## src/rtl/tone_player.sv

```systemverilog
// rtl/tone_player.sv - command-driven square-wave note player for a buzzer pin
// Optional post-note articulation gap is compiled in by defining TONE_PLAYER_GAP_EN.
module tone_player #(
  parameter int unsigned CLK_HZ  = 12_000_000,
  parameter int unsigned BEAT_HZ = 8,
  parameter int unsigned DIV_W   = 16,
  parameter int unsigned DUR_W   = 8,
  parameter int unsigned GAP_CYC = 12000
) (
  input  logic             clk_in,
  input  logic             rst_n_in,
  input  logic             enable,
  input  logic             note_valid,
  output logic             note_ready,
  input  logic [4:0]       note_tone,
  input  logic [DUR_W-1:0] note_dur,
  output logic             busy,
  output logic             piano_out
);

  localparam int unsigned TICK_CYC = CLK_HZ / BEAT_HZ;
  localparam int unsigned TICK_W   = (TICK_CYC > 1) ? $clog2(TICK_CYC) : 1;
  localparam logic [TICK_W-1:0] TICK_LAST = TICK_W'(TICK_CYC - 1);

  localparam logic [1:0] S_IDLE = 2'd0;
  localparam logic [1:0] S_PLAY = 2'd1;
`ifdef TONE_PLAYER_GAP_EN
  localparam logic [1:0] S_GAP  = 2'd2;
  localparam int unsigned GAP_W = (GAP_CYC > 1) ? $clog2(GAP_CYC) : 1;
  localparam logic [GAP_W-1:0] GAP_LAST = GAP_W'(GAP_CYC - 1);
`endif

  // Half-period in clocks for tone codes 1..21; every other code is a rest.
  function automatic logic [DIV_W-1:0] half_calc(input int code);
    longint f10;
    if (code < 1 || code > 21) return '0;
    case ((code - 1) % 7)
      0:       f10 = 64'd2616;
      1:       f10 = 64'd2937;
      2:       f10 = 64'd3296;
      3:       f10 = 64'd3492;
      4:       f10 = 64'd3920;
      5:       f10 = 64'd4400;
      default: f10 = 64'd4939;
    endcase
    f10 = f10 << ((code - 1) / 7);
    return DIV_W'((longint'(CLK_HZ) * 64'd10) / (64'd2 * f10) - 64'd1);
  endfunction

  logic [DIV_W-1:0] half_tab [32];
  for (genvar g = 0; g < 32; g++) begin : g_half
    assign half_tab[g] = half_calc(g);
  end

  logic [1:0]        state_q, state_d;
  logic [4:0]        tone_q, tone_d;
  logic [DUR_W-1:0]  dur_q, dur_d;
  logic [DIV_W-1:0]  div_q, div_d;
  logic [TICK_W-1:0] pre_q, pre_d;
  logic              piano_q, piano_d;
  logic              ready_q, ready_d;
`ifdef TONE_PLAYER_GAP_EN
  logic [GAP_W-1:0]  gap_q, gap_d;
`endif

  logic             accept;
  logic             tone_is_note;
  logic [DIV_W-1:0] half_cur;
  logic             tick_wrap;
  logic             play_end;

  assign note_ready   = ready_q & enable;
  assign accept       = note_valid & note_ready;
  assign busy         = (state_q != S_IDLE);
  assign piano_out    = piano_q;
  assign tone_is_note = (tone_q != 5'd0) && (tone_q <= 5'd21);
  assign half_cur     = half_tab[tone_q];
  assign tick_wrap    = (pre_q == TICK_LAST);
  assign play_end     = tick_wrap && (dur_q == DUR_W'(1));

  always_comb begin
    state_d = state_q;
    tone_d  = tone_q;
    dur_d   = dur_q;
    div_d   = div_q;
    pre_d   = pre_q;
    piano_d = piano_q;
`ifdef TONE_PLAYER_GAP_EN
    gap_d   = gap_q;
`endif
    if (!enable) begin
      state_d = S_IDLE;
      tone_d  = '0;
      dur_d   = '0;
      div_d   = '0;
      pre_d   = '0;
      piano_d = 1'b0;
`ifdef TONE_PLAYER_GAP_EN
      gap_d   = '0;
`endif
    end else begin
      case (state_q)
        S_IDLE: begin
          if (accept) begin
            tone_d = note_tone;
            dur_d  = note_dur;
            div_d  = '0;
            pre_d  = '0;
            // A zero-length note is swallowed without leaving IDLE.
            if (note_dur != '0) state_d = S_PLAY;
          end
        end
        S_PLAY: begin
          if (play_end) begin
            // End of note beats a coincident divider toggle.
            piano_d = 1'b0;
            div_d   = '0;
            pre_d   = '0;
            dur_d   = '0;
`ifdef TONE_PLAYER_GAP_EN
            state_d = S_GAP;
            gap_d   = '0;
`else
            state_d = S_IDLE;
`endif
          end else begin
            if (tick_wrap) begin
              pre_d = '0;
              dur_d = dur_q - DUR_W'(1);
            end else begin
              pre_d = pre_q + TICK_W'(1);
            end
            if (tone_is_note) begin
              if (div_q == half_cur) begin
                div_d   = '0;
                piano_d = ~piano_q;
              end else begin
                div_d = div_q + DIV_W'(1);
              end
            end else begin
              div_d   = '0;
              piano_d = 1'b0;
            end
          end
        end
`ifdef TONE_PLAYER_GAP_EN
        S_GAP: begin
          piano_d = 1'b0;
          if (gap_q == GAP_LAST) begin
            state_d = S_IDLE;
            gap_d   = '0;
          end else begin
            gap_d = gap_q + GAP_W'(1);
          end
        end
`endif
        default: state_d = S_IDLE;
      endcase
    end
    ready_d = enable && (state_d == S_IDLE);
  end

  always_ff @(posedge clk_in or negedge rst_n_in) begin
    if (!rst_n_in) begin
      state_q <= S_IDLE;
      tone_q  <= '0;
      dur_q   <= '0;
      div_q   <= '0;
      pre_q   <= '0;
      piano_q <= 1'b0;
      ready_q <= 1'b0;
`ifdef TONE_PLAYER_GAP_EN
      gap_q   <= '0;
`endif
    end else begin
      state_q <= state_d;
      tone_q  <= tone_d;
      dur_q   <= dur_d;
      div_q   <= div_d;
      pre_q   <= pre_d;
      piano_q <= piano_d;
      ready_q <= ready_d;
`ifdef TONE_PLAYER_GAP_EN
      gap_q   <= gap_d;
`endif
    end
  end

endmodule

```

## config.mk

```make
export PLATFORM = ihp-sg13g2
export DESIGN_NAME = tone_player
export DESIGN_NICKNAME = d
export VERILOG_FILES = /design/src/rtl/tone_player.sv
export SDC_FILE = /design/constraint.sdc
export NUM_CORES = 1
export LEC_CHECK = 0
export BUFFER_PORTS_ARGS = -buffer_cell sg13g2_buf_1
export CAP_MARGIN = 20
export CELL_PAD_IN_SITES_DETAIL_PLACEMENT = 0
export CELL_PAD_IN_SITES_GLOBAL_PLACEMENT = 1
export CORE_UTILIZATION = 44
export CTS_CLUSTER_DIAMETER = 60
export CTS_CLUSTER_SIZE = 5
export DETAILED_ROUTE_END_ITERATION = 8
export GPL_ROUTABILITY_DRIVEN = 1
export HOLD_SLACK_MARGIN = 0.15
export MAX_ROUTING_LAYER = Metal4
export PLACE_DENSITY = 0.81
export SETUP_SLACK_MARGIN = 0.15
export SYNTH_ARGS = -nofsm -noshare
export SYNTH_HDL_FRONTEND = slang
export SYNTH_SLANG_ARGS = --single-unit
```

## constraint.sdc

```tcl
create_clock -name clk_in -period 1.85 [get_ports clk_in]
set_input_delay 0 -clock clk_in [delete_from_list [all_inputs] [get_ports clk_in]]
set_output_delay 0 -clock clk_in [all_outputs]
set_load 0.005 [all_outputs]
```

* Word level (Yosys, flattened, before mapping) *
Memories as Yosys holds them, arrays and structs flattened.
Index checks and enable logic that the tools add are counted.

operators by class
  add/sub/neg operators = 3
  magnitude comparators = 2
  equality and inequality tests = 11
  mux-type cells = 31
  bitwise logic cells = 4
  reduce and logical (&&, ||, !) cells = 12

operators with widths
  kind                                                   count
  2-to-1 mux 16 bit                                      7
  2-to-1 mux 21 bit                                      4
  one-hot mux 21 bit (2 select lines)                    1
  2-to-1 mux 8 bit                                       4
  one-hot mux 16 bit (2 select lines)                    1
  adder 21 x 1 -> 21 bit, second input constant          1
  equality test 21 bit, second input constant            1
  adder 16 x 1 -> 16 bit, second input constant          1
  equality test 16 bit                                   1
  one-hot mux 8 bit (2 select lines)                     1
  2-to-1 mux 5 bit                                       3
  equality test 8 x 1 -> 1 bit, second input constant    1
  2-to-1 mux 2 bit                                       4
  nonzero test 8 bit                                     1
  subtractor 8 x 1 -> 8 bit, second input constant       1
  >= comparator 6 bit, second input constant             1
  inequality test 2 x 1 -> 1 bit, second input constant  3
  inverter 5 -> 6 bit                                    1
  AND reduction 2 bit                                    3
  less-or-equal comparator 5 bit, second input constant  1
  2-to-1 mux 1 bit                                       5
  nonzero test 5 bit                                     1
  logical NOT 2 bit                                      2
  inequality test 4 x 2 -> 1 bit, second input constant  1
  10 further kinds                                       13

storage, ports and cells
  flip-flop bits (word level) = 54
  memory bits (read-only) = 512
  input bits = 17
  output and inout port bits = 3
  word-level logic and storage cells = 71
  memories = 1

memories
  name              depth  width  rd ports  clocked after memory_dff  wr ports  line  text
  (name not given)  32     16     1         0                         0         77    assign half_cur = half_tab[tone_q];

* Longest topological paths before layout *
Gate-level depths: netlist of run 1.

  depth in word-level cells = 10
  depth in mapped cells = 12
  depth with buffers taken out = 9

* Worst setup path after synthesis of run 1 *
Ideal clock, no wire load.

  path type = register -> register
  start = reg div_q[3]
  end = reg div_q[15]
  library setup time = 117 ps
  data arrival time = 1462 ps
  data required time = 1733 ps
  path slack = 271 ps
  cell stages (with the launch flop) = 12
  path buffers = 2
  clock period less this slack = 1579 ps
  cell sequence = dfrbpq_1 buf_8 and4_2 nand3_1 nor3_2 and4_1 buf_8 nand3_1 nor2_2 nand3_1 xnor2_1 and2_1

between the ends
  word-level cells in the longest chain between the ends = 6
  elaborated cells between the ends (all ways) = 7
  those cells by class = add/sub (1); eq/ne (1); mux (5)

RTL lines
  element                                                         line      text
  start, declared                                                 58        logic [DIV_W-1:0] div_q, div_d;
  start signal, assigned                                          179       div_q <= div_d;
  adder 16 x 1 -> 16 bit or equality test 16 bit (tied branches)  138, 134
  2-to-1 mux 16 bit (*)                                           134       if (div_q == half_cur) begin
  2-to-1 mux 16 bit (*)                                           133       if (tone_is_note) begin
  2-to-1 mux 16 bit (*)                                           114       if (play_end) begin
  one-hot mux 16 bit (2 select lines) (*)                         102       case (state_q)
  2-to-1 mux 16 bit (*)                                           91        if (!enable) begin

Mark *: on every way between the ends. The rest lies on a longest branch, timed or not.
A chain may end at the register's enable or synchronous reset.

* Worst setup path after layout of run 1 *
  start = reg tone_q[0]
  end = reg div_q[9]

between the ends
  word-level cells in the longest chain between the ends = 10
  elaborated cells between the ends (all ways) = 13
  those cells by class = order compare (1); eq/ne (1); mux (7); bitwise (1); reduce/logical (2); memory (1)

RTL lines
  element                                                line  text
  start, declared                                        56    logic [4:0] tone_q, tone_d;
  start signal, assigned                                 177   tone_q <= tone_d;
  inverter 5 -> 6 bit (implied by the code)              77
  memory (32 x 16 bit)                                   --
  2-to-1 mux 16 bit (implied by the code) (2 in series)  77
  equality test 16 bit                                   134
  2-to-1 mux 16 bit                                      134
  2-to-1 mux 16 bit (*)                                  133
  2-to-1 mux 16 bit (*)                                  114
  one-hot mux 16 bit (2 select lines) (*)                102
  2-to-1 mux 16 bit (*)                                  91

Mark *: on every way between the ends. The rest lies on a longest branch, timed or not. The select of a mux whose other input is x is not followed.

==> results.json, run 1 <==
{
  "dp_hpwl_um": 10500,
  "p_switching_uw": 511,
  "synth_simple_gate_area_share_pct": 31.4,
  "cts-htree-levels": 3,
  "maximum_buffer_depth_of_the_clock_tree": 2,
  "clk_latency_ns": 0.23,
  "grt.overflow.total": 0,
  "antenna_cells_inserted": 0,
  "ys_ff_latch": 53,
  "postSynthAreaPerCell_sq_um": 13.8,
  "tritoncts": "built",
  "track_usage_pct": 10.5,
  "core_sq_um": 15700,
  "seq_power_share_pct": 64.8,
  "finish.net_count": 624,
  "vias_in_the_first_global_route": 3829,
  "io-pin-count": 20,
  "internal-power_uw": 1960,
  "final.setup_skew_ns": 0.00622,
  "cpMaxStageDelayCell": "sg13g2_dfrbpq_2",
  "drv_fanout": 0,
  "max_slew_violation_count": 0,
  "worstPathCellList": "buf_8, buf_1, nand2b_1, nand3_1, nand2_2, a221oi_1, nand4_1, nor4_2, buf_1, a21oi_2, nor2_2, buf_8, nor3_2",
  "wire_per_inst_um": 23.6,
  "final_core_utilization_pct": 51.4,
  "placementRows": 33,
  "layout.area.seq_sq_um": 2610,
  "synth_cells": 508,
  "cts_buffers": 9,
  "power_leakage_uw": 0.515,
  "post_synth_instance_area_sq_um": 7010,
  "max_freq_mhz": 573,
  "detailedRoute.firstIterationViolations": 268,
  "setup_viol": 0,
  "power.clock.fraction_pct": 18.0,
  "critPathRequiredTime_ns": 1.97,
  "synth.yosys.warnings": 1,
  "yosys.area_share.xor_xnor_pct": 5.18,
  "min-delay-path-class": "primary input to register",
  "shortest_period_the_worst_path_allows_ns": 1.75,
  "via_count": 3894,
  "die_extent_in_y_um": 161,
  "ir_drop_worst_case_vdd_mv": 3.75,
  "clock-sinks": 53,
  "ys_dominant_reg_cell": "sg13g2_dfrbpq_1",
  "well_tap_count": 0,
  "yosys-mux-area-fraction_pct": 1.04,
  "endpoint_kind_of_the_worst_setup_timing_path": "register",
  "outcome": "finished clean",
  "design.die.area_sq_um": 26000,
  "metal4WireLength_um": 595,
  "rsz0062_at_grt": "true",
  "multi_input_area_sq_um": 3930,
  "clk_transition_reported_paths_ns": 0.05,
  "detailedRoute.firstPassIterationCount": 4,
  "antenna_found_initial": 0,
  "dr_wl_metal3_um": 6080,
  "place_congestion": 0.625,
  "final_antenna_net_count": 0,
  "postSynthNetCount": 525,
  "path_max_fanout": 8,
  "grt_start_max_net_pins": 9,
  "floorplan.initialDensity_pct": 44.7,
  "period_share_pct": 94.3,
  "cap_viol_max_count": 0,
  "hold_ws_ns": 0.201,
  "delay_of_the_slowest_critical_path_stage_ns": 0.24,
  "synth_compound_gate_area_share_pct": 16.6,
  "vias_per_cell": 6.40,
  "worst-setup-path-type": "register to register",
  "drcViolationCount": 0,
  "drt-total-wl_um": 14300,
  "wl_metal2_um": 7650,
  "grt_first_pass_wirelength_um": 23500,
  "powerDensity_nw_per_um2": 307,
  "areaGrowthSynthToFinish_pct": 15.0,
  "port_buffers": 19,
  "synth_cell_type_count": 34,
  "max-slew-margin-rel_pct": 86.0,
  "die_w_um": 161,
  "seq_area_frac_synth_pct": 37.0,
  "hold_violations": 0,
  "power_switching_share_pct": 20.7,
  "worstPathArrival_ns": 1.86,
  "ctsRootBufferMaster": "sg13g2_buf_4",
  "fillers": 931,
  "power_frac_comb_pct": 17.1,
  "synth_comb_area_leader": "simple AND/OR/NAND/NOR gates",
  "max_slew.worst_pin.slew_ns": 0.352,
  "setup.worst_path.start_class": "register",
  "share_of_layout_cells_above_drive_strength_1_pct": 13.0
}
-- cell usage after synthesis (13+ instances only) --
master	instances	area share [%]
sg13g2_buf_2	13	1.7
sg13g2_nor3_1	13	1.7
sg13g2_a22oi_1	19	2.9
sg13g2_nand2_1	57	5.9
sg13g2_nand3_1	25	3.2
sg13g2_nor2b_1	22	2.8
sg13g2_and2_1	18	2.3
sg13g2_xnor2_1	16	3.3
sg13g2_dfrbpq_1	53	37
sg13g2_a21oi_1	14	1.8
sg13g2_nor2_1	52	5.4
sg13g2_o21ai_1	65	8.4
sg13g2_inv_1	19	1.5
sg13g2_buf_1	14	1.4
-- through the flow --
step                total power, uW  setup slack (ns)   TNS, ns  cell area, sq um  instances
detailed placement             1980          -0.00189  -0.00319              7200        549
global route                   2580           -0.0170   -0.0646              8060        608
global placement               1980            0.0471         0              7200        549
floorplan                      1880             0.271         0              7010        508
CTS                            2460             0.151         0              7800        590
finish                         2470             0.105         0              8060        608
-- worst paths after layout --
kind | start | end | slack [ns] | cells after the start
worst max register to register | tone_q[0] | div_q[9] | 0.10 | 13
worst min register to register | pre_q[18] | pre_q[18] | 0.31 | 2
max in group asynchronous | rst_n_in | ready_q | 0.87 | 4
worst min-delay path | note_valid | tone_q[1] | 0.20 | 4
min in group asynchronous | rst_n_in | pre_q[4] | 0.43 | 2
worst max-delay path | tone_q[0] | div_q[9] | 0.10 | 13
-- area by class of cell --
cell class                      count  area share [%]
Clock buffer                        9            1.62
Multi-Input combinational cell    394            48.8
Clock inverter                      3           0.203
Timing Repair Buffer              130            15.7
Inverter                           19            1.35
Sequential cell                    53            32.4
-- per-layer routing --
metal / GRT usage (%) / part of all wire, % / up-vias
Metal1: - / - / 1984
Metal2: 19.9 / 53 / 1785
Metal3: 11.2 / 42 / 125
Metal4: 0.0699 / 4.2 / 0
Metal5: - / 0 / -
-- worst max-delay path, delay by kind of cell (launching register included) --
family | cells | cell delay, ns
AOI/OAI and AO/OA | 2 | 0.24
DFF | 1 | 0.24
and+or+nand+nor | 7 | 0.74
buffers and inverters | 4 | 0.41
-- registers in the layout, summed over array words and instances, names as in the netlist --
name,cells
piano_out,1
pre_q,21
div_q,16
dur_q,8
state_q,1
ready_q,1
tone_q,5
-- repair_timing --
item | CTS | global route
cloned | 0 | 0
resized for setup | 22 | 29
setup endpoints to repair | 16 | 21
pin swaps | 10 | 34
setup buffers | 13 | 18
endpoints found under the hold margin | 20 | 0
hold buffers | 16 | 0
-- cells in the final DEF, fill, tap and decap left out, types with 6 or more instances in the layout --
| cell type | count |
|---|---|
| sg13g2_buf_8 | 7 |
| sg13g2_a221oi_1 | 8 |
| sg13g2_a21o_1 | 10 |
| sg13g2_o21ai_1 | 65 |
| sg13g2_xnor2_1 | 16 |
| sg13g2_nor2b_2 | 6 |
| sg13g2_dfrbpq_2 | 7 |
| sg13g2_nor2b_1 | 19 |
| sg13g2_nor4_1 | 7 |
| sg13g2_a22oi_1 | 19 |
| sg13g2_buf_2 | 14 |
| sg13g2_nand2_1 | 54 |
| sg13g2_or2_1 | 11 |
| sg13g2_a21oi_1 | 13 |
| sg13g2_nor2_1 | 44 |
| sg13g2_dlygate4sd3_1 | 16 |
| sg13g2_nand2b_1 | 11 |
| sg13g2_xor2_1 | 9 |
| sg13g2_nand4_1 | 6 |
| sg13g2_nor3_2 | 6 |
| sg13g2_nor2_2 | 10 |
| sg13g2_dfrbpq_1 | 46 |
| sg13g2_inv_1 | 21 |
| sg13g2_buf_4 | 14 |
| sg13g2_and2_1 | 17 |
| sg13g2_nor3_1 | 9 |
| sg13g2_buf_1 | 88 |
| sg13g2_nand3_1 | 25 |
-- logic make-up after synthesis --
logic type	Yosys count
AOI/OAI and AO/OA	116
xor gates and xnor gates	25
buffers and inverters	61
DFF	53
muxes	4
and+or+nand+nor	249
-- power by group through the flow --
stage / sequential (uW) / clock, uW / combinational [uW]
after floorplan: 1620 / 0 / 262
after global placement: 1630 / 0 / 350
after detailed placement: 1630 / 0 / 354
after CTS: 1600 / 458 / 399
after global routing: 1600 / 506 / 472
final: 1600 / 446 / 424
(Power assumes the default switching activity.)
==> inputs of run 2 (changes only) <==
--- a/config.mk
+++ b/config.mk
@@ -5,7 +5,6 @@
 export SDC_FILE = /design/constraint.sdc
 export NUM_CORES = 1
 export LEC_CHECK = 0
-export BUFFER_PORTS_ARGS = -buffer_cell sg13g2_buf_1
 export CAP_MARGIN = 20
 export CELL_PAD_IN_SITES_DETAIL_PLACEMENT = 0
 export CELL_PAD_IN_SITES_GLOBAL_PLACEMENT = 1
@@ -13,10 +12,11 @@
 export CTS_CLUSTER_DIAMETER = 60
 export CTS_CLUSTER_SIZE = 5
 export DETAILED_ROUTE_END_ITERATION = 8
+export DONT_BUFFER_PORTS = 1
 export GPL_ROUTABILITY_DRIVEN = 1
 export HOLD_SLACK_MARGIN = 0.15
 export MAX_ROUTING_LAYER = Metal4
-export PLACE_DENSITY = 0.81
+export PLACE_DENSITY = 0.82
 export SETUP_SLACK_MARGIN = 0.15
 export SYNTH_ARGS = -nofsm -noshare
 export SYNTH_HDL_FRONTEND = slang
==> constraint.sdc (replaced) <==
create_clock -name clk_in -period 1.5 [get_ports clk_in]
set_input_delay 0 -clock clk_in [delete_from_list [all_inputs] [get_ports clk_in]]
set_output_delay 0 -clock clk_in [all_outputs]
set_load 0.005 [all_outputs]
==> run 2 against run 1 <==
Compared with the run above:
- the run now ends with hold timing, setup timing unresolved
- combinational power increased by 33%
- core utilization increased by 4.1 points
- via count increased by 6.3%
- sequential power increased by 24%
- clock power increased by 21%
- register-to-register slack got worse by 0.34 ns
- critical path type unchanged
- critical endpoint is now piano_out
==> results.json, run 2 (synthesized netlist as in run 1, its figures left out) <==
{
  "outcome": "finished, violations left",
  "failed_checks": "hold timing, setup timing",
  "critical_path.reg2reg.endpoint": "piano_out",
  "hold_ws_ns": -0.155,
  "largest_register_ff_count": 21,
  "detailedRoute.firstPassIterationCount": 4,
  "setup.worst_path.start_class": "register",
  "areaGrowthSynthToFinish_pct": 24.1,
  "grt_first_pass_wirelength_um": 24800,
  "cts_buffers": 9,
  "min_from": "enable",
  "setup_viol": 16,
  "critPathRequiredTime_ns": 1.61,
  "clk_latency_ns": 0.23,
  "mostFrequentLayoutCell": "sg13g2_buf_1",
  "grt_start_max_net_pins": 54,
  "final.setup_skew_ns": 0.0107,
  "whs_path_depth": 1,
  "io-pin-count": 20,
  "grt.overflow.total": 0,
  "worst-setup-path-type": "register to register",
  "tritoncts": "built",
  "drv_fanout": 0,
  "dr_top_layer": "Metal4",
  "ff2ff_setup_slack_ns": -0.23,
  "antenna_found_initial": 0,
  "die_w_um": 161,
  "via_count": 4141,
  "clk_transition_reported_paths_ns": 0.06,
  "placementRows": 33,
  "path_max_fanout": 8,
  "hold_violations": 7,
  "die_extent_in_y_um": 161,
  "maximum_buffer_depth_of_the_clock_tree": 2,
  "report.power.total_uw": 3080,
  "wire_per_inst_um": 23.0,
  "shortest_period_the_worst_path_allows_ns": 1.73,
  "period_share_pct": 115,
  "powerDensity_nw_per_um2": 354,
  "max_slew.worst_pin.slew_ns": 0.247,
  "worstPathCellList": "buf_8, or2_2, o21ai_1, nor3_2, nor4_2, nand4_1, nor4_2, buf_1, nand2_2, or4_1, nand3_1",
  "clock-sinks": 53,
  "finish.net_count": 684,
  "ctsRootBufferMaster": "sg13g2_buf_4",
  "largestRegisters": "pre_q (21), div_q (16), dur_q (8)",
  "detailedRoute.firstIterationViolations": 324,
  "path_common_cell": "sg13g2_nor4_2",
  "well_tap_count": 0,
  "rsz0062_at_grt": "true",
  "worstPathArrival_ns": 1.85,
  "final_antenna_net_count": 0,
  "share_of_layout_cells_above_drive_strength_1_pct": 17.1,
  "place_congestion": 0.647,
  "max_freq_mhz": 578,
  "final_core_utilization_pct": 55.5,
  "floorplan.initialDensity_pct": 44.7,
  "drcViolationCount": 0,
  "drt-total-wl_um": 15400,
  "metal4WireLength_um": 637,
  "cap_viol_max_count": 0,
  "holdPathEnd": "ready_q",
  "vias_in_the_first_global_route": 3950,
  "port_buffers": 0,
  "cts-htree-levels": 3,
  "worst_setup_margin_ns": -0.231,
  "max-slew-margin-rel_pct": 90.1,
  "max_slew_violation_count": 0,
  "reg2regPathDepth": 11,
  "power_leakage_uw": 0.487,
  "min-delay-path-class": "primary input to register",
  "fin_area_sq_um": 8700,
  "post_dp_cell_area_sq_um": 7510,
  "dp_hpwl_um": 10500,
  "core_sq_um": 15700,
  "ir_drop_worst_case_vdd_mv": 3.82,
  "dr_wl_metal3_um": 6450,
  "vias_per_cell": 6.20,
  "antenna_cells_inserted": 0,
  "layout.cells.most_common_list": "121 x sg13g2_buf_1, 65 x sg13g2_o21ai_1, 50 x sg13g2_nand2_1",
  "endpoint_kind_of_the_worst_setup_timing_path": "register",
  "delay_of_the_slowest_critical_path_stage_ns": 0.24,
  "design.die.area_sq_um": 26000,
  "top_register": "pre_q",
  "cpMaxStageDelayCell": "sg13g2_nor4_2",
  "wl_metal2_um": 8300,
  "track_usage_pct": 11.1,
  "r2r_start": "tone_q[0]"
}
## run 2: cell types whose count changed in the layout (fill, tap and decap cells not counted), sizes merged
| cell | previous run | this run |
|---|---|---|
| buf | 123 | 171 |
| dlygate4sd3 | 16 | 28 |
## run 2: how the worst max path moves through the flow
stage / start / end / slack (ns) / cells past startpoint
2_1_floorplan: div_q[3] / div_q[15] / -0.06 / 11
3_3_place_gp: tone_q[0] / piano_out / -0.16 / 11
3_5_place_dp: tone_q[0] / div_q[3] / -0.17 / 11
4_1_cts: tone_q[0] / piano_out / -0.17 / 10
5_1_grt: tone_q[0] / div_q[2] / -0.34 / 12
6_report: tone_q[0] / piano_out / -0.23 / 11
## run 2: metal layers
layer	track usage [%]	vias to the layer above
Metal1	-	2099
Metal2	21.5	1929
Metal3	11.6	113
Metal4	0.0699	0
Metal5	-	-
## run 2: power breakdown
| group | internal, uW | switching, uW | total [uW] |
|---|---|---|---|
| Sequential | 1950 | 23.7 | 1980 |
| Clock | 228 | 313 | 541 |
| Combinational | 268 | 294 | 562 |
## run 2: critical path: cells and delay by family, from the launching register on
kind | cells | cell delay [ns]
and+or+nand+nor | 8 | 1.07
buffers and inverters | 2 | 0.22
DFF | 1 | 0.20
AOI/OAI and AO/OA | 1 | 0.12
## run 2: cell type report
| type | count | area (sq um) |
|---|---|---|
| timing repair buffer | 190 | 1840 |
| clock buffer | 9 | 131 |
| inverter | 19 | 105 |
| multi-input combinational | 394 | 3990 |
| fill | 884 | 6990 |
| clock inverter | 3 | 16.3 |
| sequential | 53 | 2620 |
## run 2: stage by stage
step                std cells  TNS [ns]  setup WS [ns]
global placement          577     -2.09         -0.163
finish                    668     -3.18         -0.231
global route              668     -5.11         -0.342
detailed placement        577     -2.18         -0.167
CTS                       633     -6.80         -0.169
floorplan                 508   -0.0747        -0.0608
## run 2: timing repair
action | 4_1_cts | 5_1_grt
gates resized for setup | 24 | 37
setup buffers | 19 | 23
hold endpoints to repair | 78 | 10
pin swaps | 20 | 37
hold buffers | 25 | 3
endpoints found under the setup margin | 28 | 42
